[src/rtl/fetch_if.sv]
// Fetch stage bus: ROM address/data, pipeline control in, fetched word out.
interface fetch_if #(
    parameter int BITS_DATA = 32,
    parameter int BITS_ADDR = 5
);
    logic                 stall;
    logic                 flush;
    logic                 branch_taken;
    logic [BITS_ADDR-1:0] branch_target;
    logic [BITS_ADDR-1:0] PC;
    logic [BITS_DATA-1:0] Instr;
    logic [BITS_DATA-1:0] if_instr;
    logic [BITS_ADDR-1:0] if_pc;
    logic                 if_valid;
    logic                 halted;

    modport master (
        input  stall, flush, branch_taken, branch_target, Instr,
        output PC, if_instr, if_pc, if_valid, halted
    );

    modport slave (
        output stall, flush, branch_taken, branch_target, Instr,
        input  PC, if_instr, if_pc, if_valid, halted
    );
endinterface

[src/rtl/fetch_unit.sv]
// Instruction fetch stage: PC register, one-clock fetch register, BOOT/RUN/HALT FSM.
// Define FETCH_HALT_EN to stop fetching after an all-ones instruction is captured.
module fetch_unit #(
    parameter int BITS_DATA = 32,
    parameter int BITS_ADDR = 5
) (
    input  logic     clk,
    input  logic     rst_n,
    fetch_if.master  bus
);
    localparam logic [1:0] BOOT = 2'd0;
    localparam logic [1:0] RUN  = 2'd1;
    localparam logic [1:0] HALT = 2'd2;

    logic [1:0]           state;
    logic [BITS_ADDR-1:0] pc;
    logic [BITS_DATA-1:0] if_instr;
    logic [BITS_ADDR-1:0] if_pc;
    logic                 if_valid;
    logic                 halt_word;

`ifdef FETCH_HALT_EN
    assign halt_word = (bus.Instr == {BITS_DATA{1'b1}});
`else
    assign halt_word = 1'b0;
`endif

    always_ff @(posedge clk or negedge rst_n) begin
        if (!rst_n) begin
            state    <= BOOT;
            pc       <= '0;
            if_instr <= '0;
            if_pc    <= '0;
            if_valid <= 1'b0;
        end else begin
            case (state)
                BOOT: state <= RUN;
                RUN: begin
                    if (bus.branch_taken) begin
                        pc       <= bus.branch_target;
                        if_valid <= 1'b0;
                    end else if (bus.flush) begin
                        if_valid <= 1'b0;
                        if (!bus.stall) pc <= pc + 1'b1;
                    end else if (!bus.stall) begin
                        // Capture completes even for the halt word; FSM stops afterwards.
                        if_instr <= bus.Instr;
                        if_pc    <= pc;
                        if_valid <= 1'b1;
                        pc       <= pc + 1'b1;
                        if (halt_word) state <= HALT;
                    end
                end
                HALT: if_valid <= 1'b0;
                default: state <= BOOT;
            endcase
        end
    end

    assign bus.PC       = pc;
    assign bus.if_instr = if_instr;
    assign bus.if_pc    = if_pc;
    assign bus.if_valid = if_valid;
`ifdef FETCH_HALT_EN
    assign bus.halted   = (state == HALT);
`else
    assign bus.halted   = 1'b0;
`endif
endmodule
[src/flat_wrapper.sv]
// flat-port wrapper written by rule: the top's interface ports become plain ports
module fetch_unit_flat 
#(
    parameter int BITS_DATA = 32,
    parameter int BITS_ADDR = 5
)
  (clk, rst_n, bus_stall, bus_flush, bus_branch_taken, bus_branch_target, bus_Instr, bus_PC, bus_if_instr, bus_if_pc, bus_if_valid, bus_halted);
  fetch_if #(.BITS_DATA(BITS_DATA), .BITS_ADDR(BITS_ADDR)) bus_i ();
  input  logic clk;
  input  logic rst_n;
  input wire logic [$bits(bus_i.stall)-1:0] bus_stall;
  input wire logic [$bits(bus_i.flush)-1:0] bus_flush;
  input wire logic [$bits(bus_i.branch_taken)-1:0] bus_branch_taken;
  input wire logic [$bits(bus_i.branch_target)-1:0] bus_branch_target;
  input wire logic [$bits(bus_i.Instr)-1:0] bus_Instr;
  output wire logic [$bits(bus_i.PC)-1:0] bus_PC;
  output wire logic [$bits(bus_i.if_instr)-1:0] bus_if_instr;
  output wire logic [$bits(bus_i.if_pc)-1:0] bus_if_pc;
  output wire logic [$bits(bus_i.if_valid)-1:0] bus_if_valid;
  output wire logic [$bits(bus_i.halted)-1:0] bus_halted;
  assign bus_i.stall = bus_stall;
  assign bus_i.flush = bus_flush;
  assign bus_i.branch_taken = bus_branch_taken;
  assign bus_i.branch_target = bus_branch_target;
  assign bus_i.Instr = bus_Instr;
  assign bus_PC = bus_i.PC;
  assign bus_if_instr = bus_i.if_instr;
  assign bus_if_pc = bus_i.if_pc;
  assign bus_if_valid = bus_i.if_valid;
  assign bus_halted = bus_i.halted;
  fetch_unit #(.BITS_DATA(BITS_DATA), .BITS_ADDR(BITS_ADDR)) u_core (.clk(clk), .rst_n(rst_n), .bus(bus_i));
endmodule
[config.mk]
export PLATFORM = asap7
export DESIGN_NAME = fetch_unit_flat
export DESIGN_NICKNAME = d
export VERILOG_FILES = /design/src/rtl/fetch_if.sv /design/src/rtl/fetch_unit.sv /design/src/flat_wrapper.sv
export SDC_FILE = /design/constraint.sdc
export NUM_CORES = 1
export LEC_CHECK = 0
export BUFFER_PORTS_ARGS = -buffer_cell BUFx3_ASAP7_75t_R
export CAP_MARGIN = 30
export CORE_ASPECT_RATIO = 1.1
export CORE_MARGIN = 1
export CORE_UTILIZATION = 50
export CORNER = WC
export CTS_CLUSTER_DIAMETER = 20
export DETAILED_ROUTE_END_ITERATION = 8
export HOLD_SLACK_MARGIN = 8.0
export PLACE_DENSITY = 0.89
export SETUP_SLACK_MARGIN = 50.0
export SYNTH_ARGS = -nofsm -noshare
export SYNTH_HDL_FRONTEND = slang
export SYNTH_SLANG_ARGS = --single-unit
[constraint.sdc]
# times in ps, capacitances in fF
create_clock -name clk -period 415 [get_ports clk]
set_input_delay 83 -clock clk [delete_from_list [all_inputs] [get_ports clk]]
set_output_delay 83 -clock clk [all_outputs]
set_load 0.5 [all_outputs]
# Word-level counts from Yosys, hierarchy flattened
# Cells that the tools add are included.
# Widths: inputs -> output; s select.
[word_totals] out_inout_bits=44 register_bits=45 wordCells=26 input_bits=42
[op_classes] muxes=7 n_eq_ne=4 addsub=1 reduce_logical=6 bitwise_logic=3
[op_table] operator="$mux 5" n=2
[op_table] operator="$add 5x1->5 const B" n=1
[op_table] operator="$ne 4x4->1 const B" n=1
[op_table] operator="$pmux 2 s2" n=1
[op_table] operator="$reduce_and 2->1" n=2
[op_table] operator="$reduce_and 4->1" n=1
[op_table] operator="$mux 1" n=3
[op_table] operator="$not 1->1" n=3
[op_table] operator="$eq 2x1->1 const B" n=1
[op_table] operator="$eq 2x2->1 const B" n=1
[op_table] operator="$logic_not 2->1" n=1
[op_table] operator="$ne 2x1->1 const B" n=1
[op_table] operator="$pmux 1 s2" n=1
[op_table] operator="$reduce_bool 2->1" n=1
[op_table] operator="$reduce_or 2->1" n=1

# Logic depth before layout (Yosys ltp)
# Gate-level depths: netlist of the first run.
[depth] ltp_word=4 depth_mapped=6 mapped_depth_nobuf=3

# Least setup slack after synthesis of the first run
# No wires, ideal clock.
[synth_timing] path_type="reg-to-reg" from="reg u_core.state[0]" to="reg u_core.if_instr[16] (netlist: u_core.bus.if_instr[16])" required_ps=380.8 period_less_slack_ps=343.6 n_path_buf=2 slack_ps=71.4 path_stages_with_launch=6 setup_time_ps=34.2 t_arrival_ps=309.4 path_cell_list="DFFASRHQNx1 > OR4x1 > BUFx6f > BUFx12f > NAND2x1 > OA21x2"
[synth_via] elab_chain_cells=2
[synth_lines] item="from (decl)" line_no="fetch_unit.sv:15" text="logic [1:0] state;"
[synth_lines] item="from (signal assigned)" line_no="fetch_unit.sv:30" text="state <= BOOT;"
[synth_lines] item="from (signal assigned)" line_no="fetch_unit.sv:37" text="BOOT: state <= RUN;"
[synth_lines] item="from (signal assigned)" line_no="fetch_unit.sv:51" text="if (halt_word) state <= HALT;"
[synth_lines] item="$eq 2x1->1" line_no="fetch_unit.sv:36" text="case (state)"
[synth_lines] item="$reduce_and 4->1 (no source line)"
[synth_lines] item="to (signal assigned)" line_no="fetch_unit.sv:47" text="if_instr <= bus.Instr;"
[synth_lines] item="to (decl)" line_no="fetch_unit.sv:17" text="logic [BITS_DATA-1:0] if_instr;"
# Every way passes these cells.
# A chain may end at the register's enable or synchronous reset.

# Final worst setup path of the first run
[layout_timing] from="reg u_core.state[0]" to="reg u_core.if_instr[6] (netlist: u_core.bus.if_instr[6])"
# The elaborated chain is that of the path after synthesis.

==> results.json, run 1 <==
{
  "outcome": "finished clean",
  "clk_path_buf_depth": 2,
  "worst-r2r-setup-slack_ps": 74,
  "post_cts_setup_bufs": 2,
  "most_common_cell_after_layout_fill_and_taps_aside": "BUFx3",
  "cts_tree": "built",
  "wire_length_of_the_first_global_routing_pass_um": 935,
  "post_cts_resized": 0,
  "final_cell_mix": "BUFx3 (84), INVx1 (46), TIEHIx1 (45), DFFASRHQNx1 (44), OA21x2 (41)",
  "cts_buffers": 5,
  "track_usage_pct": 7.57,
  "max_freq_ghz": 2.94,
  "clock_skew_ps": 9.14,
  "fp.dieArea_sq_um": 96.2,
  "p_leak_nw": 382,
  "area_growth_from_synthesis_to_final_layout_pct": 35.2,
  "die_x_um": 9.44,
  "report.final.slew_viol_count": 0,
  "num-fill-cells": 321,
  "dp_cells": 385,
  "vias_in_the_first_global_route": 2132,
  "max_capacitance_violation_count": 0,
  "critPathLaunchType": "flip-flop",
  "tritoncts_num_sinks": 44,
  "detailedRoute.firstPassIterationCount": 2,
  "number_of_remaining_drc_errors": 0,
  "finalHoldViolCount": 0,
  "setup_total_negative_slack_ps": 0,
  "drtAntennaViolNets": 0,
  "chipHeight_um": 10.2,
  "final_cell_count_no_fill": 396,
  "globalplace.congestion": 0.523,
  "synth_sequential_area_ratio_pct": 54.7,
  "detail_route.wl_per_cell_um": 1.43,
  "post-dp-hpwl_um": 439,
  "clkLatencyLatePin_ps": 81,
  "placement_rows": 30,
  "design.core.area_sq_um": 59.9,
  "initial_utilization_pct": 50.9,
  "rr_startpoint": "u_core.state[0]$_DFFE_PN0N_",
  "yosysUniqueCellTypes": 24,
  "post-route-min-period_ps": 341,
  "io_buffers": 84,
  "area_of_the_mapped_netlist_sq_um": 30.5,
  "antenna_cells": 0,
  "timing_worst_setup_path_type": "flip-flop to flip-flop",
  "synth-seq-cells": 44,
  "hold_removal_path_class": "input port to async pin",
  "detailed_router_s_first_iteration_violation_count": 44,
  "crit_path_end_kind": "flip-flop",
  "vdd_drop_max_v": 0.00189,
  "routed-via-count": 2193,
  "cts_hold_buf": 0,
  "syn_area_per_cell_sq_um": 0.148,
  "tot_pwr_mw": 0.265,
  "holdWs_ps": 18.6,
  "via_per_inst": 5.54,
  "cts-root-buf": "BUFx2",
  "grt_setup_unrepaired": "false",
  "setup-violations-final": 0,
  "routed_wl_um": 567,
  "grt.overflow.total": 0,
  "stdcell_area_sq_um": 41.2,
  "critical_path_required_ps": 471,
  "netlist_instances": 206,
  "power.density_mw_per_mm2": 6440,
  "critical_path_peak_fanout": 33,
  "drive_above_1_share_pct": 42.9,
  "slew_headroom_pct": 36.4,
  "critPathArrivalTime_ps": 397,
  "timing.final.crit_share_pct": 82.1,
  "cts.clk_slew.worst_paths_ps": 62,
  "design.portCount": 86,
  "synthesis.yosys.warnings": 1,
  "finalNetCount": 378,
  "worst-slew-pin-transition_ps": 204,
  "critPathLaunch": "u_core.state[0]$_DFFE_PN0N_",
  "placed_cell_area_sq_um": 40.2,
  "htree_num_levels": 2,
  "pin_count_of_the_biggest_net_entering_global_routing": 45
}
## final cells by class
class / instances / area [sq um] / area share, %
Timing Repair Buffer: 91 / 7.98 / 19.4
Clock inverter: 1 / 0.0875 / 0.212
Multi-Input combinational cell: 102 / 10.1 / 24.5
Tie cell: 46 / 2.01 / 4.88
Sequential cell: 44 / 16.7 / 40.5
Clock buffer: 6 / 0.569 / 1.38
Inverter: 46 / 2.01 / 4.88
Tap cell: 60 / 1.75 / 4.25
## report_power, final
part / internal, mW / switching [mW]
clock network: 0.0187 / 0.0306
logic: 0.0570 / 0.0318
registers: 0.114 / 0.0129
## path summary, 6_finish.rpt
check / endpoint / cells past startpoint
worst max-delay path: u_core.bus.if_instr[6]$_DFFE_PN0P_ / 4
worst min-delay path: u_core.bus.if_instr[10]$_DFFE_PN0P_ / 1
worst max register to register: u_core.bus.if_instr[6]$_DFFE_PN0P_ / 4
worst min register to register: u_core.bus.if_pc[2]$_DFFE_PN0P_ / 2
max in group asynchronous: u_core.bus.if_instr[0]$_DFFE_PN0P_ / 1
min in group clk: u_core.bus.if_instr[16]$_DFFE_PN0P_ / 2
## state kept, by name, indices dropped and copies added, names as in the netlist
name                 count
u_core.bus.if_instr     32
u_core.bus.PC            5
u_core.bus.if_pc         5
u_core.bus.if_valid      1
u_core.state             1
## cell families after synthesis
family                 Yosys count  share of synthesized area [%]
AOI/OAI and AO/OA               55                           19.2
buffers and inverters           58                           11.8
DFF                             44                           54.7
other                            2                          0.287
and+or+nand+nor                 47                           14.0
## synth_stat cells
cell | n | share of area, %
AND2x2 | 1 | 0.29
AND4x1 | 1 | 0.33
AO21x1 | 3 | 0.86
AO22x1 | 4 | 1.7
AO32x1 | 2 | 0.77
AOI21x1 | 1 | 0.38
BUFx12f | 3 | 2.6
BUFx2 | 3 | 0.72
BUFx3 | 5 | 1.4
BUFx6f | 1 | 0.48
DFFASRHQNx1 | 44 | 55
INVx1 | 46 | 6.6
NAND2x1 | 37 | 11
NOR2x1 | 2 | 0.57
NOR3x1 | 1 | 0.53
OA211x2 | 1 | 0.38
OA21x2 | 41 | 14
OA22x2 | 1 | 0.48
OA33x2 | 1 | 0.48
OAI21x1 | 1 | 0.38
OR2x2 | 1 | 0.29
OR4x1 | 4 | 1.3
TIEHIx1 | 1 | 0.14
TIELOx1 | 1 | 0.14
## critical path: stages (launching register included)
cell and delay, ps:
DFFASRHQNx1 104, OR4x1 67, BUFx5 67, NAND2x1 31
OA21x2 36
## stage by stage
step | utilization, % | worst slack (ps)
6_report | 68.7 | 74.4
3_5_place_dp | 67.2 | 57.6
5_1_grt | 68.7 | 61.4
4_1_cts | 68.5 | 58.2
3_3_place_gp | 67.2 | 63.0
2_1_floorplan | - | 71.4
## layer usage
metal  wire [um]  share of wire (%)  track usage (%)  vias up
M5            52                9.2             4.40        0
M2           186                 33             15.3     1144
M7             0                  0                0        -
M4            69                 12             3.79       50
M1             -                  -                -      849
M3           259                 46             14.1      150
M6             0                  0                0        0
Power figures use the tool's default switching activity.
==> run 2, diff against run 1 <==
--- a/config.mk
+++ b/config.mk
@@ -9,12 +9,12 @@
 export CAP_MARGIN = 30
 export CORE_ASPECT_RATIO = 1.1
 export CORE_MARGIN = 1
-export CORE_UTILIZATION = 50
+export CORE_UTILIZATION = 46
 export CORNER = WC
 export CTS_CLUSTER_DIAMETER = 20
 export DETAILED_ROUTE_END_ITERATION = 8
 export HOLD_SLACK_MARGIN = 8.0
-export PLACE_DENSITY = 0.89
+export PLACE_DENSITY = 0.87
 export SETUP_SLACK_MARGIN = 50.0
 export SYNTH_ARGS = -nofsm -noshare
 export SYNTH_HDL_FRONTEND = slang
==> constraint.sdc (replaced) <==
# times in ps, capacitances in fF
create_clock -name clk -period 295 [get_ports clk]
set_input_delay 59 -clock clk [delete_from_list [all_inputs] [get_ports clk]]
set_output_delay 59 -clock clk [all_outputs]
set_load 0.5 [all_outputs]
==> run 2 against run 1 <==
  * The run now ends with setup timing unresolved
  * Sequential power up 38%
  * Via count increased by 27%
  * Largest power group is now combinational cells
  * Highest routed layer unchanged
  * Combinational power rose by 110%
  * Total power grew 64%
  * Flip-flop and latch count stayed put
  * Worst hold slack lost 2.5 ps
  * Non-clock buffer count rose by 113
  * Routed wire length is 40% higher
  * Clock skew decreased by 0.78 ps
  * Sequential share of layout area fell by 7.7 points
  * Final area up 23%
==> results.json, run 2 (synthesis gave the netlist of run 1 again) <==
{
  "chipHeight_um": 10.5,
  "report.final.slew_viol_count": 0,
  "clock_skew_ps": 8.36,
  "dp_cells": 397,
  "comb_power_share_pct": 43.2,
  "hold_removal_path_class": "input port to async pin",
  "design.core.area_sq_um": 64.6,
  "cts_tree": "built",
  "finalNetCount": 491,
  "worst-slew-pin-transition_ps": 202,
  "detailed_router_s_first_iteration_violation_count": 27,
  "htree_num_levels": 2,
  "power.density_mw_per_mm2": 8560,
  "globalplace.congestion": 0.521,
  "final_critical_path_setup_slack_ps": -43.2,
  "outcome": "finished with violations",
  "placement_rows": 31,
  "max_freq_ghz": 2.96,
  "antenna_cells": 0,
  "timing.final.crit_share_pct": 115,
  "internal_power_mw": 0.306,
  "power.switching_fraction_pct": 29.5,
  "max_reg_flops": 32,
  "p_leak_nw": 541,
  "drive_above_1_share_pct": 60.0,
  "design.portCount": 86,
  "placed_cell_area_sq_um": 41.1,
  "grt.overflow.total": 0,
  "clkLatencyLatePin_ps": 82,
  "wire_length_of_the_first_global_routing_pass_um": 1120,
  "power.switching_mw": 0.128,
  "via_per_inst": 5.45,
  "detail_route.wl_per_cell_um": 1.55,
  "critPathArrivalTime_ps": 395,
  "cts_buffers": 5,
  "final_cell_count_no_fill": 512,
  "slew_headroom_pct": 37.0,
  "p_seq_share_pct": 40.4,
  "tot_pwr_mw": 0.435,
  "final_cell_mix": "BUFx2 (117), BUFx3 (86), TIEHIx1 (45), DFFASRHQNx1 (44), INVx1 (42)",
  "track_usage_pct": 8.39,
  "critical_path_required_ps": 351,
  "post-dp-hpwl_um": 462,
  "vias_in_the_first_global_route": 2572,
  "die_x_um": 9.76,
  "fp.dieArea_sq_um": 103,
  "crit_path_end_kind": "flip-flop",
  "routed-via-count": 2792,
  "m4WireLength_um": 79,
  "area_growth_from_synthesis_to_final_layout_pct": 66.7,
  "finalHoldViolCount": 0,
  "tritoncts_num_sinks": 44,
  "detailedRoute.firstPassIterationCount": 3,
  "drtAntennaViolNets": 0,
  "io_buffers": 84,
  "setup-violations-final": 72,
  "critical_path_peak_fanout": 8,
  "registers.top_by_ff_count": "u_core.bus.if_instr",
  "cts-root-buf": "BUFx2",
  "critPathLaunchType": "flip-flop",
  "max_capacitance_violation_count": 0,
  "detailroute.wirelength.m3_um": 429,
  "pin_count_of_the_biggest_net_entering_global_routing": 45,
  "most_common_cell_after_layout_fill_and_taps_aside": "BUFx2",
  "routedLengthm2_um": 250,
  "stdcell_area_sq_um": 50.8,
  "dr.max_layer_used": "M5",
  "routed_wl_um": 794,
  "cts.clk_slew.worst_paths_ps": 68,
  "timing_worst_setup_path_type": "flip-flop to flip-flop",
  "layout.core_utilization_pct": 78.6,
  "initial_utilization_pct": 47.1,
  "post-route-min-period_ps": 338,
  "clk_path_buf_depth": 2,
  "number_of_remaining_drc_errors": 0,
  "pwr-share-clk_pct": 16.4,
  "violations": "setup timing",
  "grt_setup_unrepaired": "true",
  "vdd_drop_max_v": 0.00256
}
==> run 2: cell count changes in the layout (fill, tap and decap cells not counted), moves of 2 or more <==
cell     before  now
BUFx12f       0    3
BUFx2        10  117
BUFx3        84   86
INVx1        46   42
INVx2         0    4
NAND2x1      37   29
NAND2x2       0    8
==> run 2: per-layer routing <==
layer  global-route usage [%]  vias to the layer above
M1                          -                     1076
M2                       16.7                     1483
M3                       18.0                      191
M4                       3.18                       42
M5                       3.07                        0
M6                          0                        0
M7                          0                        -
==> run 2: cell type report <==
type	instances	area [sq um]
sequential	44	16.7
timing repair buffer	204	16.9
clock buffer	6	0.539
fill	285	13.8
multi-input combinational	102	10.6
tap	62	1.81
inverter	46	2.07
clock inverter	2	0.175
tie	46	2.01
==> run 2: worst max-delay path, cell delays in order, from the launching register on <==
cell and delay (ps):
DFFASRHQNx1 105, OR4x1 74, BUFx6f 42, BUFx12f 33, NAND2x1 20, OA21x2 36
==> run 2: repair_timing <==
| action | CTS | global route |
|---|---|---|
| cloned | 0 | 3 |
| endpoints found under the setup margin | 86 | 86 |
| hold endpoints to repair | 77 | 0 |
| pin swaps | 4 | 0 |
| hold buffers | 34 | 0 |
| resized for setup | 10 | 16 |
| setup buffers | 44 | 26 |
==> run 2: through the flow <==
| step | TNS [ps] | hold WS [ps] | worst slack [ps] |
|---|---|---|---|
| after CTS | -1142 | 18.1 | -32.2 |
| after global placement | -603 | 94.6 | -21.3 |
| after floorplan | -1606 | 30.8 | -48.0 |
| after global routing | -2009 | 13.5 | -50.8 |
| after detailed placement | -695 | 94.9 | -25.2 |
| final | -1258 | 16.2 | -43.2 |
==> run 2: final timing paths <==
path	startpoint	end	slack, ps	cells after the start
min	rst_n	u_core.bus.if_instr[21]$_DFFE_PN0P_	16	2
min in group clk	bus_Instr[15]	u_core.bus.if_instr[15]$_DFFE_PN0P_	19	3
max	u_core.state[0]$_DFFE_PN0N_	u_core.bus.if_instr[25]$_DFFE_PN0P_	-43	5
min reg2reg	u_core.bus.if_instr[15]$_DFFE_PN0P_	u_core.bus.if_instr[15]$_DFFE_PN0P_	98	2
max reg2reg	u_core.state[0]$_DFFE_PN0N_	u_core.bus.if_instr[25]$_DFFE_PN0P_	-43	5
max in group asynchronous	rst_n	u_core.bus.if_instr[3]$_DFFE_PN0P_	219	2
==> run 2: power by group through the flow <==
stage	clock [mW]	combinational (mW)	sequential, mW
2_1_floorplan	0	0.0688	0.181
3_3_place_gp	0	0.122	0.184
3_5_place_dp	0	0.124	0.184
4_1_cts	0.0722	0.165	0.174
5_1_grt	0.0760	0.196	0.177
6_report	0.0715	0.188	0.175
